--- src/rtl/demux_rr_dispatcher.sv ---
// Round-robin dispatcher feeding a 1x4 demux. It buffers one word from a
// valid/ready source and presents it on a registered sel/data/one-hot valid
// until the addressed channel takes it. A transfer and a new accept can share
// one edge, so a steady stream moves with no bubbles.
module demux_rr_dispatcher #(
  parameter int DATA_W    = 8,
  parameter bit SKIP_BUSY = 1'b1
) (
  input  logic              clk,
  input  logic              rst_n,
  input  logic [DATA_W-1:0] in_data,
  input  logic              in_valid,
  output logic              in_ready,
  input  logic [3:0]        ch_ready,
  output logic [1:0]        sel,
  output logic [DATA_W-1:0] out_data,
  output logic [3:0]        out_valid,
  output logic [1:0]        ptr,
  output logic [7:0]        xfer_count
);

  typedef enum logic {IDLE, HOLD} state_e;

  state_e            state_q;
  logic [1:0]        sel_q, ptr_q;
  logic [DATA_W-1:0] data_q;
  logic [3:0]        vld_q;
  logic [7:0]        cnt_q;

  logic       xfer, acc;
  logic [1:0] start, pick, idx;

  // The held word leaves when its own channel is ready; a new word can be
  // taken when nothing is held or the held word leaves this same cycle.
  assign xfer     = (state_q == HOLD) & ch_ready[sel_q];
  assign in_ready = rst_n & ((state_q == IDLE) | ch_ready[sel_q]);
  assign acc      = in_valid & in_ready;

  // Search origin: after a same-cycle transfer, continue past the channel
  // just served rather than from the (not yet updated) pointer.
  assign start = xfer ? sel_q + 2'd1 : ptr_q;

  // Channel pick: lowest offset from start whose consumer is ready, falling
  // back to start itself when none is ready (or when skipping is disabled).
  always_comb begin
    pick = start;
    idx  = start;
    if (SKIP_BUSY) begin
      for (int i = 3; i >= 0; i--) begin
        idx = start + 2'(i);
        if (ch_ready[idx]) pick = idx;
      end
    end
  end

  // Dispatcher state: accept loads a new word, transfer advances the
  // round-robin pointer and the transfer counter; both may happen together.
  always_ff @(posedge clk or negedge rst_n) begin
    if (!rst_n) begin
      state_q <= IDLE;
      sel_q   <= 2'd0;
      data_q  <= '0;
      vld_q   <= 4'b0000;
      ptr_q   <= 2'd0;
      cnt_q   <= 8'd0;
    end else begin
      if (xfer) begin
        ptr_q <= sel_q + 2'd1;
        cnt_q <= cnt_q + 8'd1;
      end
      if (acc) begin
        state_q <= HOLD;
        sel_q   <= pick;
        data_q  <= in_data;
        vld_q   <= 4'b0001 << pick;
      end else if (xfer) begin
        state_q <= IDLE;
        vld_q   <= 4'b0000;
      end
    end
  end

  assign sel        = sel_q;
  assign out_data   = data_q;
  assign out_valid  = vld_q;
  assign ptr        = ptr_q;
  assign xfer_count = cnt_q;

endmodule

--- config.mk ---
export PLATFORM = ihp-sg13g2
export DESIGN_NAME = demux_rr_dispatcher
export DESIGN_NICKNAME = d
export VERILOG_FILES = /design/src/rtl/demux_rr_dispatcher.sv
export SDC_FILE = /design/constraint.sdc
export NUM_CORES = 1
export LEC_CHECK = 0
export BUFFER_PORTS_ARGS = -buffer_cell sg13g2_buf_4
export CORE_MARGIN = 18
export CORE_UTILIZATION = 55
export CTS_BUF_LIST = sg13g2_buf_2 sg13g2_buf_4 sg13g2_buf_8
export CTS_CLUSTER_SIZE = 7
export DETAILED_ROUTE_END_ITERATION = 8
export PLACE_DENSITY = 0.92
export SLEW_MARGIN = 20
export SYNTH_ARGS = -nofsm -noshare
export SYNTH_HDL_FRONTEND = slang
export SYNTH_SLANG_ARGS = --single-unit
--- constraint.sdc ---
create_clock -name clk -period 2 [get_ports clk]
set_clock_uncertainty 0.15 [all_clocks]
set_input_delay 0.2 -clock clk [delete_from_list [all_inputs] [get_ports clk]]
set_output_delay 0.2 -clock clk [all_outputs]
set_load 0.02 [all_outputs]
==> results.md, run 1 <==
* Vias in the first global route at between 1000 and 1500
* CP max stage cell: dfrbpq_1
* Main synth FF type: dfrbpq_1
* Worst Reg2Reg Path Length in Cells at 7
* Clock-pin slew on the worst setup and hold paths at 0.08 ns
* Post-CTS Setup Inserts at 0
* Nets at roughly 210
* R2R Setup Slk at roughly 0.33 ns
* CTS root buf: buf_2
* Critical Path Source Type: flop
* Share of layout cells above drive strength 1 at 0.266
* RSZ-0062 raised after global routing: false
* Most frequent CP cell: a221oi_1
* Max Slew Vio Count at 0
* Number of synthesized register bits at 25
* Global Route Usage Sum at 0.0707
* CTS tree: done
* Worst-path cell chain: nor2b_1 > a221oi_1 > nand2b_2 > inv_4 > mux2_1 > a221oi_1 > a21o_1
* Vias per std cell at 6.53
* Register Area at 1220 µm²
* Clock latency on the worst-skew pair at 0.22 ns
* Status: finished, final reports clean
* Placer congestion estimate at 0.487
* Num CTS Buffers at 5
* Pleak at 98.5 nW
* Row cnt at 17
* Most common cell in the netlist: dfrbpq_1
* Core area at 4320 µm²
* Initial DRC count at 110
* Max-slew headroom at 0.891
* Crit Reg-Reg Startpoint: sel[0]
* DRT Pass-1 Iters at 4
* Max cap viols at 0
* Routed len/inst at 27.0 µm
* Placed insts at 183
* Fin cells at 192
* Power Density at 630 nW/µm²
* # diodes at 0
* Vias at 1254
* TNS Setup at 0 ns
* DRC errors left at 0
* Fin area at 3160 µm²
* Worst IR Drop VDD at 6.36 mV
* Detail Route Antenna Nets at 0
* Grt ovf at 0
* Register area share after synthesis at 0.483
* H-tree depth at 2
* Starting Density at 0.587
* Port-buffer cells at 39
* Warnings, synthesis at 1
* N_taps at 0
* Avg Cell Area, Syn at 18.0 µm²
* WP buf/inv at 1
* Achievable frequency at about 600 MHz
* Max-fanout violation count at 0
* Final Hold Viols at 0
* Worst slew pin tran at approximately 0.27 ns
* Dpl cell area at 3080 µm²
* CP max FO at 8
* Critical Path RT at 1.96 ns
* Post-DP HPWL at around 4300 µm
* Die Ht at 104 µm
* Setup crit end kind: flop
* Period utilization at 0.834
* Final setup vio count at 0
* Mapped Cells at 141
* Worst setup path category: flop to flop
* Die X at 104 µm
* Fin util at 0.731
* Final WL at 5190 µm
* FILL cells at 189
* Min-Delay Path Class: input port to asynchronous set/reset pin
* Crit path DAT at ~1.6 ns
* Crit path largest cell delay at 0.30 ns
* First-pass GRT wire length at 8270 µm
* Die area at 10800 µm²
* Worst-case clock buffer depth at 2
* Multi-input gate area at 1190 µm²
* Synth unique cells at 31
* Synth top area share at 0.483
* Largest net degree at the start of global routing at 9
* Num ports at 40
* Syn Std Cell Area at 2540 µm²
* Delay-heaviest family, CP: compound AO/OA/AOI/OAI gates
* Worst R2R End: sel[0]
* Post-synth top area cell: dfrbpq_1
* Initial antenna violation count at 0
* Post-synth top cells: dfrbpq_1 (25), nand2_1 (12), mux2_1 (11), o21ai_1 (10)
* Min cycle time layout at roughly 1.7 ns
* Area Overhead vs Synth at 24.4%
* Clk sinks at 25
* Syn_nets at 156
* CP Launch Point: sel[0]
* Synth area leaders: dfrbpq_1 (48%), mux2_1 (7.9%), xnor2_1 (4.0%)
==> placed cells by master, fill, tap and decap left out, drive strengths merged, types with 4 or more instances in the layout <==
master  netlist  layout
buf           4      51
mux2         12      12
nor3          4       4
nor2          8       8
nand3         8       8
dfrbpq       25      25
nand2        12      12
o21ai        10      10
nand2b        4       4
xnor2         7       7
a21oi         7       7
nor2b         4       4
and2          5       5
a21o          5       5
a221oi        6       6
inv           7      10
==> report_power, final <==
part	internal, mW	switching [mW]
registers	0.924	0.116
clock network	0.0548	0.106
logic	0.398	0.387
total	1.38	0.610
==> worst reg2reg max path: stages, from the launching register on <==
cell	delay (ns)
dfrbpq_1	0.30
nor2b_1	0.14
a221oi_1	0.28
nand2b_2	0.17
inv_4	0.08
mux2_1	0.17
a221oi_1	0.16
a21o_1	0.11
==> repair_timing <==
action / CTS / global route
gates resized for setup: 0 / 0
endpoints found under the hold margin: 0 / 1
hold buffers: 0 / 1
setup endpoints to repair: 0 / 0
==> logic make-up (layout without fill, tap and decap cells) <==
| group | Yosys count | in the layout | synth area share |
|---|---|---|---|
| DFF | 25 | 25 | 0.483 |
| muxes | 13 | 13 | 0.102 |
| AOI/OAI and AO/OA | 30 | 30 | 0.129 |
| and+or+nand+nor | 54 | 54 | 0.192 |
| buffers and inverters | 11 | 62 | 0.0486 |
| xor gates and xnor gates | 8 | 8 | 0.0458 |
==> registers in the layout, summed over array words and instances, names as in the netlist <==
signal	flops
out_data	8
xfer_count	8
out_valid	4
ptr	2
sel	2
state_q	1
==> cell type report <==
type	count	area share
Sequential cell	25	0.388
Timing Repair Buffer	47	0.201
Multi-Input combinational cell	105	0.377
Clock buffer	5	0.0144
Clock inverter	3	0.00518
Inverter	7	0.0150
==> worst max-delay path by stage <==
stage                              to  cells after the start  slack (ns)
after floorplan                sel[1]                      7        0.54
after global placement         sel[0]                      9        0.34
after detailed placement  out_data[0]                      7        0.31
after CTS                      sel[0]                      7        0.38
after global routing           sel[0]                      7        0.24
final                          sel[0]                      7        0.33
==> per-layer routing <==
metal	part of all wire	wire length, µm	vias to the layer above	global-route usage
Metal5	0	0	-	0
Metal2	0.59	3060	583	0.208
Metal3	0.37	1910	44	0.0912
Metal4	0.042	220	0	0
Metal1	-	-	627	-
==> metrics by stage <==
step | worst slack (ns) | hold slack, ns | power (mW)
after floorplan | 0.544 | 0.147 | 1.49
after global placement | 0.336 | 0.125 | 1.81
after detailed placement | 0.308 | 0.136 | 1.84
after CTS | 0.375 | 0.0200 | 2.00
after global routing | 0.244 | 0.00289 | 2.09
final | 0.332 | 0.0247 | 1.99
Note: power is estimated with default switching activity, not from simulation.
==> run 2: changes to the inputs <==
--- a/config.mk
+++ b/config.mk
@@ -7,11 +7,11 @@
 export LEC_CHECK = 0
 export BUFFER_PORTS_ARGS = -buffer_cell sg13g2_buf_4
 export CORE_MARGIN = 18
-export CORE_UTILIZATION = 55
+export CORE_UTILIZATION = 49
 export CTS_BUF_LIST = sg13g2_buf_2 sg13g2_buf_4 sg13g2_buf_8
 export CTS_CLUSTER_SIZE = 7
 export DETAILED_ROUTE_END_ITERATION = 8
-export PLACE_DENSITY = 0.92
+export PLACE_DENSITY = 0.87
 export SLEW_MARGIN = 20
 export SYNTH_ARGS = -nofsm -noshare
 export SYNTH_HDL_FRONTEND = slang
==> constraint.sdc (replaced) <==
create_clock -name clk -period 1.4 [get_ports clk]
set_clock_uncertainty 0.15 [all_clocks]
set_input_delay 0.14 -clock clk [delete_from_list [all_inputs] [get_ports clk]]
set_output_delay 0.14 -clock clk [all_outputs]
set_load 0.02 [all_outputs]
==> results.md, run 2 (synthesized netlist as in run 1, its figures left out) <==
* Worst Reg2Reg Path Length in Cells at 7 (unchanged)
* WP buf/inv at 1 (unchanged)
* Core area at 4870 µm² (+13%)
* Detail Route Antenna Nets at 0 (unchanged)
* Period utilization at 1.04 (+0.210)
* Die X at 108 µm (+3.9%)
* Global Route Usage Sum at 0.0710 (+0.000287)
* Most frequent CP cell: a221oi_1
* Nets at 238 (+16%)
* FILL cells at 193 (+2.1%)
* H-tree depth at 2 (unchanged)
* Fin area at 3570 µm² (+13%)
* Crit path DAT at 1.36 ns (-0.27 ns)
* Vias in the first global route at 1365 (+15%)
* Post-DP HPWL at 4210 µm (-1.5%)
* Min-Delay Path Class: input port to flop
* CTS root buf: buf_4
* TNS Setup at -0.233 ns (-0.233 ns)
* Max-slew headroom at 0.914 (+0.0229)
* Crit path largest cell delay at 0.23 ns (-0.07 ns)
* PnR worst setup slack at -0.0619 ns (-0.394 ns)
* Final WL at 5810 µm (+12%)
* Status: finished with violations
* CTS tree: done
* Placed insts at 197 (+7.7%)
* Routed len/inst at 25.9 µm (-4.1%)
* Grt ovf at 0 (unchanged)
* Failing checks: setup timing
* Worst-case clock buffer depth at 2 (unchanged)
* Register Area at 1230 µm² (+0.44%)
* Achievable frequency at 684 MHz (+14%)
* Largest net degree at the start of global routing at 9 (unchanged)
* Initial DRC count at 75 (-32%)
* Initial antenna violation count at 0 (unchanged)
* Die Ht at 108 µm (+3.9%)
* Worst R2R End: out_valid[0]
* First-pass GRT wire length at 8860 µm (+7.2%)
* Most frequent cells in the layout: buf_4 (44), buf_1 (25), dfrbpq_1 (22), nand2_1 (12), mux2_1 (11)
* Vias per std cell at 6.08 (-7.0%)
* Min-delay src: in_data[0]
* DRC errors left at 0 (unchanged)
* Share of layout cells above drive strength 1 at 0.295 (+0.0290)
* Critical Path Source Type: flop
* Clock latency on the worst-skew pair at 0.19 ns (-0.03 ns)
* Row cnt at 18 (+1)
* Critical Path RT at 1.30 ns (-0.66 ns)
* Max cap viols at 0 (unchanged)
* Num CTS Buffers at 5 (unchanged)
* Placer congestion estimate at 0.514 (+5.4%)
* Hold EP: out_data[0]
* Setup crit end kind: flop
* Min cycle time layout at 1.46 ns (-0.206 ns)
* CP max FO at 7 (-1)
* Worst-path cell chain: mux2_1 > a221oi_1 > nand2b_2 > inv_4 > nor3_1 > o21ai_1 > a221oi_1
* Clk sinks at 25 (unchanged)
* Delay-heaviest family, CP: compound AO/OA/AOI/OAI gates
* Pleak at 116 nW (+18%)
* Num ports at 40 (unchanged)
* CP max stage cell: dfrbpq_2
* Hold slack at 0.0161 ns (-0.00850 ns)
* # diodes at 0 (unchanged)
* Multi-input gate area at 1210 µm² (+1.8%)
* Port-buffer cells at 39 (unchanged)
* Max-fanout violation count at 0 (unchanged)
* Worst IR Drop VDD at 3.76 mV (-41%)
* Clock-pin slew on the worst setup and hold paths at 0.05 ns (-0.03 ns)
* Worst setup path category: flop to flop
* Max Slew Vio Count at 0 (unchanged)
* Fin cells at 224 (+17%)
* Power Density at 879 nW/µm² (+40%)
* Final setup vio count at 6 (+6)
* Dpl cell area at 3220 µm² (+4.5%)
* Most common cell after layout, fill and taps aside: buf_4
* Starting Density at 0.521 (-0.0661)
* Crit Reg-Reg Startpoint: sel[1]
* Area Overhead vs Synth at 40.7%
* Vias at 1361 (+8.5%)
* Fin util at 0.733 (+0.00274)
* N_taps at 0 (unchanged)
* Die area at 11700 µm² (+7.9%)
* Worst slew pin tran at 0.216 ns (-0.0574 ns)
* DRT Pass-1 Iters at 4 (unchanged)
* RSZ-0062 raised after global routing: true
* R2R Setup Slk at -0.06 ns (-0.39 ns)
* WHS Path Cells at 2
* Final Hold Viols at 0 (unchanged)
[run 2: how the worst max path moves through the flow]
| stage | from | end | slack (ns) | depth (start not counted) |
|---|---|---|---|---|
| after floorplan | sel[1] | sel[1] | 0.01 | 7 |
| after global placement | sel[1] | sel[1] | 0.04 | 7 |
| after detailed placement | state_q | sel[1] | -0.04 | 7 |
| after CTS | sel[1] | sel[0] | -0.008 | 7 |
| after global routing | state_q | sel[0] | -0.15 | 9 |
| final | sel[1] | out_valid[0] | -0.06 | 7 |
[run 2: per-layer routing]
metal | wire [µm] | share of wire | global-route usage
Metal5 | 19 | 0.0033 | 0
Metal4 | 452 | 0.078 | 0.00762
Metal3 | 2310 | 0.40 | 0.100
Metal2 | 3030 | 0.52 | 0.188
[run 2: worst register-to-register path: stages, from the launching register on]
cell,delay [ns]
dfrbpq_2,0.23
mux2_1,0.20
a221oi_1,0.19
nand2b_2,0.16
inv_4,0.05
nor3_1,0.09
o21ai_1,0.09
a221oi_1,0.15
[run 2: layout make-up]
cell class / instances / share of cell area
clock buffer: 5 / 0.0203
clock inverter: 3 / 0.00458
inverter: 7 / 0.0132
multi-input combinational: 105 / 0.339
sequential: 25 / 0.345
timing repair buffer: 79 / 0.278
[run 2: stage by stage]
| step | worst slack (ns) | total power [mW] |
|---|---|---|
| floorplan | 0.0143 | 2.14 |
| global placement | 0.0436 | 2.67 |
| detailed placement | -0.0358 | 2.71 |
| CTS | -0.00816 | 3.07 |
| global route | -0.145 | 3.30 |
| finish | -0.0619 | 3.14 |
[run 2: repair_timing]
action / 4_1_cts / 5_1_grt
gates resized for setup: 3 / 8
setup buffers: 7 / 6
hold buffers: 8 / 0
pin swaps: 5 / 10
endpoints found under the hold margin: 10 / 0
setup endpoints to repair: 6 / 18
[run 2: power by group]
group / total (mW) / internal [mW] / switching, mW
clock network: 0.292 / 0.138 / 0.154
registers: 1.48 / 1.33 / 0.143
logic: 1.37 / 0.711 / 0.657
total: 3.14 / 2.18 / 0.953
==> run 3: changes to the inputs <==
--- a/config.mk
+++ b/config.mk
@@ -7,11 +7,11 @@
 export LEC_CHECK = 0
 export BUFFER_PORTS_ARGS = -buffer_cell sg13g2_buf_4
 export CORE_MARGIN = 18
-export CORE_UTILIZATION = 49
+export CORE_UTILIZATION = 39
 export CTS_BUF_LIST = sg13g2_buf_2 sg13g2_buf_4 sg13g2_buf_8
 export CTS_CLUSTER_SIZE = 7
 export DETAILED_ROUTE_END_ITERATION = 8
-export PLACE_DENSITY = 0.87
+export PLACE_DENSITY = 0.73
 export SLEW_MARGIN = 20
 export SYNTH_ARGS = -nofsm -noshare
 export SYNTH_HDL_FRONTEND = slang
==> results.md, run 3 (synthesized netlist as in run 1, its figures left out) <==
* Most frequent cells in the layout: buf_4 (44), dfrbpq_1 (22), buf_1 (22), mux2_1 (11), nand2_1 (11)
* DRC errors left at 0 (unchanged)
* Min-Delay Path Class: input port to flop
* Final Hold Viols at 0 (unchanged)
* Reg power frac at 0.478 (+0.007)
* Worst Reg2Reg Path Length in Cells at 7 (unchanged)
* Routed len/inst at 25.4 µm (-2.0%)
* H-tree depth at 2 (unchanged)
* Die area at 13600 µm² (+17%)
* Sw Share at 0.303 (-0.000614)
* Worst-path cell chain: mux2_1 > a221oi_1 > nand2b_2 > inv_4 > mux2_1 > a221oi_1 > a21o_1
* Overall Power at 3.10 mW (-1.0%)
* Starting Density at 0.399 (-0.123)
* Clk sinks at 25 (unchanged)
* Comb power frac at 0.426 (-0.010)
* Max-slew headroom at 0.913 (-0.00105)
* Crit path DAT at 1.38 ns (+0.02 ns)
* Setup crit end kind: flop
* Min cycle time layout at 1.45 ns (-0.0123 ns)
* Hold slack at 0.0276 ns (+0.0115 ns)
* Max cap viols at 0 (unchanged)
* WP buf/inv at 1 (unchanged)
* Worst-case clock buffer depth at 2 (unchanged)
* Die Ht at 117 µm (+8.1%)
* CTS root buf: buf_4
* Clock-pin slew on the worst setup and hold paths at 0.05 ns (about the same)
* Clock power frac at 0.096 (+0.003)
* Pint at 2.16 mW (-0.95%)
* Achievable frequency at 690 MHz (+0.85%)
* FILL cells at 344 (+78%)
* CP max FO at 8 (+1)
* Placer congestion estimate at 0.553 (+7.6%)
* RSZ-0062 raised after global routing: true
* Max-fanout violation count at 0 (unchanged)
* Global Route Usage Sum at 0.0592 (-0.0118)
* R2R Setup Slk at -0.05 ns (about the same)
* Power Density at 871 nW/µm² (-0.89%)
* First-pass GRT wire length at 9010 µm (+1.8%)
* Worst setup path category: flop to flop
* Initial DRC count at 104 (+39%)
* Initial antenna violation count at 0 (unchanged)
* Area Overhead vs Synth at 40.5%
* Core area at 6360 µm² (+31%)
* Vias per std cell at 5.94 (-2.2%)
* DRT Pass-1 Iters at 4 (unchanged)
* TNS Setup at -0.0901 ns (+0.142 ns)
* Period utilization at 1.04 (-0.00879)
* Worst slew pin tran at 0.219 ns (+0.00264 ns)
* Num CTS Buffers at 5 (unchanged)
* CP max stage cell: dfrbpq_2
* Clock latency on the worst-skew pair at 0.19 ns (about the same)
* Port-buffer cells at 39 (unchanged)
* Die X at 117 µm (+8.1%)
* Worst IR Drop VDD at 10.6 mV (+180%)
* Status: finished with violations
* Largest net degree at the start of global routing at 9 (unchanged)
* Final WL at 5640 µm (-2.8%)
* PnR worst setup slack at -0.0496 ns (+0.0123 ns)
* Max Slew Vio Count at 0 (unchanged)
* Share of layout cells above drive strength 1 at 0.311 (+0.0162)
* N_taps at 0 (unchanged)
* Vias at 1319 (-3.1%)
* Delay-heaviest family, CP: compound AO/OA/AOI/OAI gates
* WP depth at 7 (unchanged)
* Critical Path Source Type: flop
* Row cnt at 21 (+3)
* WHS Path Cells at 3 (+1)
* CTS tree: done
* Dpl cell area at 3230 µm² (+0.45%)
* Num ports at 40 (unchanged)
* Pleak at 203 nW (+74%)
* Fin area at 3560 µm² (-0.15%)
* # diodes at 0 (unchanged)
* Most common cell after layout, fill and taps aside: buf_4
* Nets at 236 (-0.84%)
* Detail Route Antenna Nets at 0 (unchanged)
* Post-DP HPWL at 4350 µm (+3.4%)
* Final setup vio count at 4 (-2)
* Vias in the first global route at 1356 (-0.66%)
* Sw Pwr at 942 µW (-1.2%)
* Failing checks: setup timing
* Crit path largest cell delay at 0.24 ns (about the same)
* Grt ovf at 0 (unchanged)
* Critical Path RT at 1.33 ns (+0.03 ns)
run 3: power by group through the flow:
stage	sequential [mW]	combinational (mW)	clock, mW
CTS	1.48	1.27	0.305
global placement	1.49	1.19	0
floorplan	1.61	0.530	0
detailed placement	1.49	1.21	0
finish	1.48	1.32	0.298
global route	1.51	1.43	0.338
run 3: cell type report:
type                       instances  area (µm²)  area share
sequential                        25        1230       0.345
multi-input combinational        105        1230       0.345
timing repair buffer              77         965       0.271
clock buffer                       5        72.6      0.0204
inverter                           7        50.8      0.0143
clock inverter                     3        16.3     0.00458
run 3: what timing repair did:
action	in CTS	in global routing
setup endpoints to repair	5	9
hold buffers	9	0
setup buffers	4	2
resized for setup	1	13
pin swaps	0	3
endpoints found under the hold margin	10	0
run 3: worst register-to-register path, delay by kind of cell, from the launching register on:
| family | cells | stage delay, ns |
|---|---|---|
| simple gates | 1 | 0.15 |
| buf+inv | 1 | 0.05 |
| mux | 2 | 0.32 |
| flops | 1 | 0.24 |
| compound gates | 3 | 0.42 |
run 3: stage by stage:
| stage | util | setup WS, ns | cells |
|---|---|---|---|
| 6_report | 0.560 | -0.0496 | 222 |
| 5_1_grt | 0.560 | -0.0874 | 222 |
| 4_1_cts | 0.550 | -0.00537 | 220 |
| 3_5_place_dp | 0.508 | -0.00976 | 199 |
| 3_3_place_gp | 0.508 | 0.0375 | 199 |
| 2_1_floorplan | - | 0.0143 | 141 |
run 3: path summary, 6_finish.rpt:
path	from	to
worst min register to register	xfer_count[7]	xfer_count[7]
max in group asynchronous	rst_n	xfer_count[6]
worst min-delay path	in_valid	state_q
min in group asynchronous	rst_n	out_valid[2]
worst max register to register	sel[1]	sel[0]
worst max-delay path	sel[1]	sel[0]
run 3: per-layer routing:
metal	wire length, µm	vias up	GRT usage
Metal5	0	-	0
Metal4	130	0	0.00175
Metal3	2510	28	0.0907
Metal2	3000	605	0.153
Metal1	-	686	-
